--- src/rtl/fp8_dot_accumulator_if.sv ---
// Handshake bundle for the FP8 dot-product accumulator.
// Input side carries 4-lane binary16 product beats; output side carries one
// exact fixed-point sum per dot product.
interface fp8_dot_accumulator_if #(
    parameter int LEN_W = 8,
    parameter int ACC_W = 56
);
    logic                    in_valid;
    logic                    in_ready;
    logic                    in_last;
    logic [63:0]             in_prod;
    logic                    out_valid;
    logic                    out_ready;
    logic signed [ACC_W-1:0] out_sum;
    logic [LEN_W:0]          out_count;
    logic                    out_inf;
    logic                    out_nan;

    // Producer of beats / consumer of results
    modport master (
        output in_valid, in_last, in_prod, out_ready,
        input  in_ready, out_valid, out_sum, out_count, out_inf, out_nan
    );

    // The accumulator itself
    modport slave (
        input  in_valid, in_last, in_prod, out_ready,
        output in_ready, out_valid, out_sum, out_count, out_inf, out_nan
    );
endinterface

--- src/rtl/fp8_dot_accumulator.sv ---
// FP8 dot-product accumulator: converts each binary16 lane exactly to signed
// fixed point (units of 2^-24), sums the 4 lanes, accumulates beats until a
// last marker (or a full counter) and presents one exact sum.
// Optional feature macro: FP8ACC_SPECIALS_EN -- when defined, exponent 31
// lanes contribute 0 and raise sticky inf/nan flags; when undefined they are
// ordinary finite values and the flags are constant 0.
module fp8_dot_accumulator #(
    parameter int LEN_W = 8,
    parameter int ACC_W = 56
) (
    input  logic                  clk,
    input  logic                  rst,
    fp8_dot_accumulator_if.slave  bus
);
    // Largest lane magnitude is 2047 << 30 (41 bits), plus sign.
    localparam int LANE_W = 42;
    localparam int SUM_W  = LANE_W + 2;
    localparam logic [LEN_W:0] COUNT_MAX = {1'b0, {LEN_W{1'b1}}};

    typedef enum logic [1:0] {ACCUM, FLUSH, HOLD} state_t;

    state_t state, state_next;
    logic   in_ready;
    logic   accept;
    logic   count_max;
    logic   flush_fire;

    logic [LEN_W:0]              count;
    logic signed [LANE_W-1:0]    lane_dec [4];
    logic [3:0]                  lane_inf;
    logic [3:0]                  lane_nan;

    logic                        s1_valid, s1_last, s1_inf, s1_nan;
    logic signed [LANE_W-1:0]    s1_lane [4];
    logic                        s2_valid, s2_last, s2_inf, s2_nan;
    logic signed [SUM_W-1:0]     s2_sum;
    logic signed [SUM_W-1:0]     lane_sum;
    logic                        s3_last;
    logic signed [ACC_W-1:0]     acc;
    logic                        acc_inf, acc_nan;

    logic                        out_valid;
    logic signed [ACC_W-1:0]     out_sum;
    logic [LEN_W:0]              out_count;
    logic                        out_inf, out_nan;

    // Exact binary16 -> fixed point: m << (max(e,1)-1), negated when sign set.
    function automatic logic signed [LANE_W-1:0] decode_lane(input logic [15:0] h);
        logic [4:0]        e;
        logic [4:0]        sh;
        logic [LANE_W-1:0] mag;
        e   = h[14:10];
        sh  = (e == 5'd0) ? 5'd0 : e - 5'd1;
        mag = {{(LANE_W-11){1'b0}}, (e != 5'd0), h[9:0]} << sh;
`ifdef FP8ACC_SPECIALS_EN
        if (e == 5'd31) mag = '0;
`endif
        decode_lane = h[15] ? -$signed(mag) : $signed(mag);
    endfunction

    generate
        for (genvar gi = 0; gi < 4; gi++) begin : g_lane
            assign lane_dec[gi] = decode_lane(bus.in_prod[16*gi +: 16]);
`ifdef FP8ACC_SPECIALS_EN
            assign lane_inf[gi] = (bus.in_prod[16*gi+10 +: 5] == 5'd31) &&
                                  (bus.in_prod[16*gi +: 10] == 10'd0);
            assign lane_nan[gi] = (bus.in_prod[16*gi+10 +: 5] == 5'd31) &&
                                  (bus.in_prod[16*gi +: 10] != 10'd0);
`else
            assign lane_inf[gi] = 1'b0;
            assign lane_nan[gi] = 1'b0;
`endif
        end
    endgenerate

    assign accept     = bus.in_valid && in_ready;
    assign count_max  = (count == COUNT_MAX);
    assign flush_fire = (state == FLUSH) && s3_last;

    // FSM state register
    always_ff @(posedge clk or posedge rst) begin
        if (rst) state <= ACCUM;
        else     state <= state_next;
    end

    // FSM next state and in_ready
    always_comb begin
        state_next = state;
        in_ready   = 1'b0;
        case (state)
            ACCUM: begin
                in_ready = 1'b1;
                if (bus.in_valid && (bus.in_last || count_max)) state_next = FLUSH;
            end
            FLUSH: if (s3_last) state_next = HOLD;
            HOLD:  if (out_valid && bus.out_ready) state_next = ACCUM;
            default: state_next = ACCUM;
        endcase
    end

    // Beat counter; the beat that fills the counter is forced to be last
    always_ff @(posedge clk or posedge rst) begin
        if (rst)             count <= '0;
        else if (flush_fire) count <= '0;
        else if (accept)     count <= count + 1'b1;
    end

    // S1: register decoded lanes with last/special flags
    always_ff @(posedge clk or posedge rst) begin
        if (rst) begin
            s1_valid <= 1'b0;
            s1_last  <= 1'b0;
            s1_inf   <= 1'b0;
            s1_nan   <= 1'b0;
            for (int i = 0; i < 4; i++) s1_lane[i] <= '0;
        end else begin
            s1_valid <= accept;
            if (accept) begin
                s1_last <= bus.in_last || count_max;
                s1_inf  <= |lane_inf;
                s1_nan  <= |lane_nan;
                for (int i = 0; i < 4; i++) s1_lane[i] <= lane_dec[i];
            end
        end
    end

    // Four-lane reduction feeding S2
    always_comb begin
        lane_sum = '0;
        for (int i = 0; i < 4; i++) lane_sum = lane_sum + SUM_W'(s1_lane[i]);
    end

    // S2: register the per-beat sum
    always_ff @(posedge clk or posedge rst) begin
        if (rst) begin
            s2_valid <= 1'b0;
            s2_last  <= 1'b0;
            s2_inf   <= 1'b0;
            s2_nan   <= 1'b0;
            s2_sum   <= '0;
        end else begin
            s2_valid <= s1_valid;
            s2_last  <= s1_valid && s1_last;
            s2_inf   <= s1_valid && s1_inf;
            s2_nan   <= s1_valid && s1_nan;
            s2_sum   <= lane_sum;
        end
    end

    // S3: exact accumulation and sticky flags; cleared when a result is taken
    always_ff @(posedge clk or posedge rst) begin
        if (rst) begin
            acc     <= '0;
            acc_inf <= 1'b0;
            acc_nan <= 1'b0;
            s3_last <= 1'b0;
        end else if (flush_fire) begin
            acc     <= '0;
            acc_inf <= 1'b0;
            acc_nan <= 1'b0;
            s3_last <= 1'b0;
        end else begin
            s3_last <= s2_valid && s2_last;
            if (s2_valid) begin
                acc     <= acc + ACC_W'(s2_sum);
                acc_inf <= acc_inf | s2_inf;
                acc_nan <= acc_nan | s2_nan;
            end
        end
    end

    // Result registers: loaded once the last beat is in the accumulator, held until taken
    always_ff @(posedge clk or posedge rst) begin
        if (rst) begin
            out_valid <= 1'b0;
            out_sum   <= '0;
            out_count <= '0;
            out_inf   <= 1'b0;
            out_nan   <= 1'b0;
        end else if (flush_fire) begin
            out_valid <= 1'b1;
            out_sum   <= acc;
            out_count <= count;
            out_inf   <= acc_inf;
            out_nan   <= acc_nan;
        end else if (out_valid && bus.out_ready) begin
            out_valid <= 1'b0;
        end
    end

    assign bus.in_ready  = in_ready;
    assign bus.out_valid = out_valid;
    assign bus.out_sum   = out_sum;
    assign bus.out_count = out_count;
    assign bus.out_inf   = out_inf;
    assign bus.out_nan   = out_nan;
endmodule

--- src/flat_wrapper.sv ---
// flat-port wrapper written by rule: the top's interface ports become plain ports
module fp8_dot_accumulator_flat 
#(
    parameter int LEN_W = 8,
    parameter int ACC_W = 56
)
  (clk, rst, bus_in_valid, bus_in_last, bus_in_prod, bus_out_ready, bus_in_ready, bus_out_valid, bus_out_sum, bus_out_count, bus_out_inf, bus_out_nan);
  fp8_dot_accumulator_if #(.LEN_W(LEN_W), .ACC_W(ACC_W)) bus_i ();
  input  logic clk;
  input  logic rst;
  input wire logic [$bits(bus_i.in_valid)-1:0] bus_in_valid;
  input wire logic [$bits(bus_i.in_last)-1:0] bus_in_last;
  input wire logic [$bits(bus_i.in_prod)-1:0] bus_in_prod;
  input wire logic [$bits(bus_i.out_ready)-1:0] bus_out_ready;
  output wire logic [$bits(bus_i.in_ready)-1:0] bus_in_ready;
  output wire logic [$bits(bus_i.out_valid)-1:0] bus_out_valid;
  output wire logic [$bits(bus_i.out_sum)-1:0] bus_out_sum;
  output wire logic [$bits(bus_i.out_count)-1:0] bus_out_count;
  output wire logic [$bits(bus_i.out_inf)-1:0] bus_out_inf;
  output wire logic [$bits(bus_i.out_nan)-1:0] bus_out_nan;
  assign bus_i.in_valid = bus_in_valid;
  assign bus_i.in_last = bus_in_last;
  assign bus_i.in_prod = bus_in_prod;
  assign bus_i.out_ready = bus_out_ready;
  assign bus_in_ready = bus_i.in_ready;
  assign bus_out_valid = bus_i.out_valid;
  assign bus_out_sum = bus_i.out_sum;
  assign bus_out_count = bus_i.out_count;
  assign bus_out_inf = bus_i.out_inf;
  assign bus_out_nan = bus_i.out_nan;
  fp8_dot_accumulator #(.LEN_W(LEN_W), .ACC_W(ACC_W)) u_core (.clk(clk), .rst(rst), .bus(bus_i));
endmodule
--- config.mk ---
export PLATFORM = asap7
export DESIGN_NAME = fp8_dot_accumulator_flat
export DESIGN_NICKNAME = d
export VERILOG_FILES = /design/src/rtl/fp8_dot_accumulator_if.sv /design/src/rtl/fp8_dot_accumulator.sv /design/src/flat_wrapper.sv
export SDC_FILE = /design/constraint.sdc
export NUM_CORES = 2
export LEC_CHECK = 0
export BUFFER_PORTS_ARGS = -buffer_cell BUFx2_ASAP7_75t_R
export CORE_ASPECT_RATIO = 0.8
export CORE_MARGIN = 1.2
export CORE_UTILIZATION = 55
export CORNER = TC
export CTS_CLUSTER_SIZE = 20
export DETAILED_ROUTE_END_ITERATION = 7
export GPL_ROUTABILITY_DRIVEN = 1
export MAX_ROUTING_LAYER = M5
export PLACE_DENSITY_LB_ADDON = 0.05
export SLEW_MARGIN = 20
export SYNTH_ARGS = -nofsm -noshare
export SYNTH_HDL_FRONTEND = slang
export SYNTH_SLANG_ARGS = --single-unit
--- constraint.sdc ---
# times in ps, capacitances in fF
create_clock -name clk -period 1800 [get_ports clk]
set_input_delay 270 -clock clk [delete_from_list [all_inputs] [get_ports clk]]
set_output_delay 270 -clock clk [all_outputs]
set_load 2 [all_outputs]
# Word-level counts from Yosys, hierarchy flattened
# Index checks and enable logic that the tools add are counted.
dict set report totals {
  register_bits 352
  elab_cells 84
  input_bits 69
  output_inout_bits 69
}
dict set report classes {
  n_mux 21
  n_addsub 13
  n_eq_ne 7
  n_reduce_logical 21
  shift 4
}
# cell n
set op_table {}
lappend op_table {{two-way mux 42 bit} 4}
lappend op_table {{negator 42 bit} 4}
lappend op_table {{left shift 11 x 5 -> 42 bit} 4}
lappend op_table {{two-way mux 56 bit} 2}
lappend op_table {{adder 56 x 44 -> 56 bit} 1}
lappend op_table {{adder 43 x 42 -> 44 bit} 1}
lappend op_table {{adder 44 x 42 -> 44 bit} 1}
lappend op_table {{adder 42 x 42 -> 43 bit} 1}
lappend op_table {{logical NOT 5 bit} 4}
lappend op_table {{two-way mux 5 bit} 4}
lappend op_table {{nonzero test 5 bit} 4}
lappend op_table {{subtractor 5 x 1 -> 5 bit, second input constant} 4}
lappend op_table {{two-way mux 9 bit} 2}
lappend op_table {{adder 9 x 1 -> 9 bit, second input constant} 1}
lappend op_table {{== test 9 x 8 -> 1 bit, second input constant} 1}
lappend op_table {{!= test 2 x 1 -> 1 bit, second input constant} 4}
lappend op_table {{logical AND 1 bit} 6}
lappend op_table {{two-way mux 2 bit} 3}
lappend op_table {{case mux 2 bit (3 select lines)} 1}
lappend op_table {{nonzero test 2 bit} 3}
lappend op_table {{two-way mux 1 bit} 5}
lappend op_table {{AND reduction 3 bit} 1}
lappend op_table {{== test 2 x 1 -> 1 bit, second input constant} 1}
lappend op_table {{== test 2 bit, second input constant} 1}
lappend op_table {{other kinds (3)} 3}

# Logic depth before layout (Yosys ltp)
dict set report logic_depth {
  depth_word 5
  mapped_depth 17
  depth_no_buf 17
}

# Worst setup path after synthesis
# No wires, ideal clock.
dict set report synth_timing {
  path_kind {input-to-reg}
  startpoint {input port bus_in_prod[27]}
  endpoint {register u_core.s1_lane[122] in the netlist's numbering}
  setup_time_ps 18.8
  required_time_ps 1781.2
  path_stages 13
  setup_slack_ps 1040.8
  n_path_buf 2
  arrival_time_ps 740.4
  cell_sequence {BUFx2 OR4x1 BUFx3 AND2x4 OR3x1 AO33x2 OR4x1 AO211x2 OR4x1 OR4x1 OA21x2 XOR2x2 OA21x2}
}
dict set report synth_via {
  elab_chain_cells 5
  word_cells_on_any_way 7
  classes_between {add/sub: 2; shift: 1; mux: 2; reduce/logical: 2}
}
# element line_no
set synth_lines {}
lappend synth_lines {{start, declared} flat_wrapper.sv:13} ;# input wire logic [$bits(bus_i.in_prod)-1:0] bus_in_prod;
lappend synth_lines {{subtractor 5 x 1 -> 5 bit or logical NOT 5 bit (tied branches)} fp8_dot_accumulator.sv:53} ;# sh = (e == 5'd0) ? 5'd0 : e - 5'd1;
lappend synth_lines {{two-way mux 5 bit} fp8_dot_accumulator.sv:53}
lappend synth_lines {{left shift 11 x 5 -> 42 bit (*)} fp8_dot_accumulator.sv:54} ;# mag = {{(LANE_W-11){1'b0}}, (e != 5'd0), h[9:0]} << sh;
lappend synth_lines {{negator 42 bit} fp8_dot_accumulator.sv:58} ;# decode_lane = h[15] ? -$signed(mag) : $signed(mag);
lappend synth_lines {{two-way mux 42 bit (*)} fp8_dot_accumulator.sv:58}
lappend synth_lines {{end, declared} fp8_dot_accumulator.sv:34} ;# logic signed [LANE_W-1:0] s1_lane [4];
# Every way passes the cells marked *; elsewhere a longest branch is shown, timed or not.
# A chain may end at the register's enable or synchronous reset.

# Worst setup path after layout
dict set report layout_timing {
  startpoint {input port bus_in_prod[43]}
  endpoint {register u_core.s1_lane[75] in the netlist's numbering}
}
# Same word-level chain as after synthesis.

==> impl_metrics.tcl <==
set metrics [dict create \
    setup_violations 0 \
    ys_warn_count 1 \
    slew_headroom_pct -2.65 \
    drtPass1Iterations 4 \
    cts.sinks 350 \
    path_cells "BUFx2 -> OR4x1 -> NAND2x1 -> AOI211x1 -> OAI22x1 -> AOI221x1 -> NAND3x1 -> NOR3x1 -> AND3x1 -> AO21x1 -> XOR2x2 -> OA21x2" \
    post_drt_via_cell_ratio 8.05 \
    grt_pass1_vias 29881 \
    tightest_slew_ps 328 \
    nets 4298 \
    yosysMostFrequentCell "INVx1" \
    area_growth_syn_to_layout_pct 5.32 \
    clock_skew_ps 11.6 \
    syn_area_per_cell_um2 0.127 \
    report.final.slew_viol_count 28 \
    timing.final.crit_share_pct 46.2 \
    grt_max_degree 153 \
    overflow 0 \
    synthCells 3841 \
    netlist_area_um2 490 \
    min_from "u_core.s2_last$_DFF_PP0_" \
    hp-class "flip-flop to flip-flop" \
    routedWlPerCell_um 2.49 \
    htree_levels 1 \
    drt_wl_total_mm 11.0 \
    status "finished, violations left" \
    num_antenna_cells 0 \
    ys_seq_elements 350 \
    ctsResizeCount 0 \
    synth.area.top_cells "DFFASRHQNx1 27%, OA21x2 6.7%, XOR2x2 5.7%" \
    drv_cap 0 \
    hpwl_mm 8.68 \
    drcViolationCount 0 \
    preCtsSetupSlack_ps 881 \
    crit_fanout 24 \
    fin_ws_ps 968 \
    drive_above_1_share_pct 36.7 \
    fp.dieW_um 35.8 \
    drt_iter0_markers 1119 \
    io_buffers 135 \
    synth_top_area_share_pct 27.1 \
    root_buffer "BUFx8" \
    max_stage_delay_ps 120 \
    die_h_um 29.1 \
    r2r_start "u_core.s1_lane[1]$_DFFE_PP0P_" \
    fillers 4972 \
    dieArea_um2 1040 \
    vias 35412 \
    postCtsHoldBufs 0 \
    fin_crit_ps 832 \
    synthTopCellsByCount "407 x INVx1, 350 x DFFASRHQNx1, 320 x OA21x2, 252 x NAND2x1, 224 x AND2x2" \
    clk_pin_slew_ps 16 \
    yosys_most_used_dff "DFFASRHQNx1" \
    start_util_pct 55.6 \
    critPathLaunchType "input pin" \
    fmax_mhz 1200 \
    yosysUniqueCellTypes 50 \
    io_pins 138 \
    clkLatencyLatePin_ps 98 \
    worstPathArrival_ps 905 \
    synth_top_area_cell "DFFASRHQNx1" \
    post-cts-setup-buffers 0 \
    rsz0062_at_grt "no" \
    cp_data_required_time_ps 1873 \
    setup_tns_ps 0 \
    ys_seq_area_share_pct 27.1 \
    grt.total_usage_pct 16.0 \
    failed_checks "max-slew violations" \
    routabilityCongestion 0.671 \
    grt_first_pass_wirelength_mm 16.7 \
    finalHoldViolCount 0 \
    endpoint_kind "flip-flop" \
    drtAntennaViolNets 0 \
    crit_type "input pin to flip-flop" \
    cts_made_buffers 22 \
    cp_slowest_cell "OR4x1" \
    cp-startpoint "bus_in_prod[43]" \
    row_count 98 \
    cts_tree "built" \
    async_flop_share_pct 100 \
    clockBufferDepth 3 \
    core_um2 880 \
]
critical path, delay by kind of cell:
family	cells	cell delay, ps
and+or+nand+nor	5	347
AOI/OAI and AO/OA	5	192
buffers and inverters	1	47
xor gates and xnor gates	1	33
final timing paths:
path / end / slack, ps / cells after the start
max reg2reg: u_core.s2_sum[41]$_DFF_PP0_ / 1081 / 17
max: u_core.s1_lane[75]$_DFFE_PP0P_ / 968 / 12
min in group asynchronous: u_core.bus.out_sum[10]$_DFFE_PP0P_ / 189 / 2
min: u_core.s3_last$_DFF_PP0_ / 49 / 1
min reg2reg: u_core.s3_last$_DFF_PP0_ / 49 / 1
max in group asynchronous: u_core.s1_lane[60]$_DFFE_PP0P_ / 1296 / 5
placed cells by master (no fill, tap or decap), drive strengths merged, types with 85 or more instances in the layout:
cell         n
OAI21       92
OR2        217
TIEHI      350
XOR2       173
DFFASRHQN  350
MAJ         87
INV        411
NOR2       115
AO21       216
FA          85
AND3       209
BUF        174
NAND2      252
AND2       225
OA21       320
OR3        167
XNOR2      161
final cells by class:
cell class              count  area, um2  share of cell area [%]
clock buffers              26       7.28                    1.41
clock inverters             5      0.744                   0.144
inverters                 407       17.9                    3.47
multi-input cells        2863        323                    62.6
flip-flops and latches    350        133                    25.7
well taps                 246       7.17                    1.39
tie cells                 352       15.4                    2.99
repair buffers            148       11.8                    2.29
registers in the layout (all words and copies together), names as in the netlist:
signal,cells
u_core.count,9
u_core.s3_last,1
u_core.bus.out_count,9
u_core.s2_sum,44
u_core.s2_last,1
u_core.s2_valid,1
u_core.s1_lane,168
u_core.bus.out_valid,1
u_core.s1_last,1
u_core.bus.out_sum,56
u_core.acc,56
u_core.s1_valid,1
u_core.state,2
per-layer routing:
metal	global-route usage [%]	up-vias	wire, um
M1	-	13242	-
M6	-	0	0
M4	3.09	146	1240
M2	32.2	19943	4400
M5	1.20	0	159
M7	-	-	0
M3	23.6	2081	5170
kinds of logic after synthesis:
| group | after synthesis | synth area share (%) |
|---|---|---|
| and+or+nand+nor | 1364 | 25.3 |
| AOI/OAI and AO/OA | 993 | 23.8 |
| buffers and inverters | 626 | 6.97 |
| DFF | 350 | 27.1 |
| xor gates and xnor gates | 334 | 10.9 |
| adders and majority gates | 172 | 5.88 |
| other | 2 | 0.0179 |
stage by stage:
stage          cell area (um2)  hold WS (ps)  cells  utilization, %
2_1_floorplan              505          53.1   4191               -
3_3_place_gp               507          54.2   4363            57.6
3_5_place_dp               507          54.1   4363            57.6
4_1_cts                    515          50.3   4394            58.5
5_1_grt                    516          53.8   4397            58.6
6_report                   516          49.0   4397            58.6
Power is not shown: default switching activity piles up to over one toggle a cycle in this logic, so the estimate is an artifact.
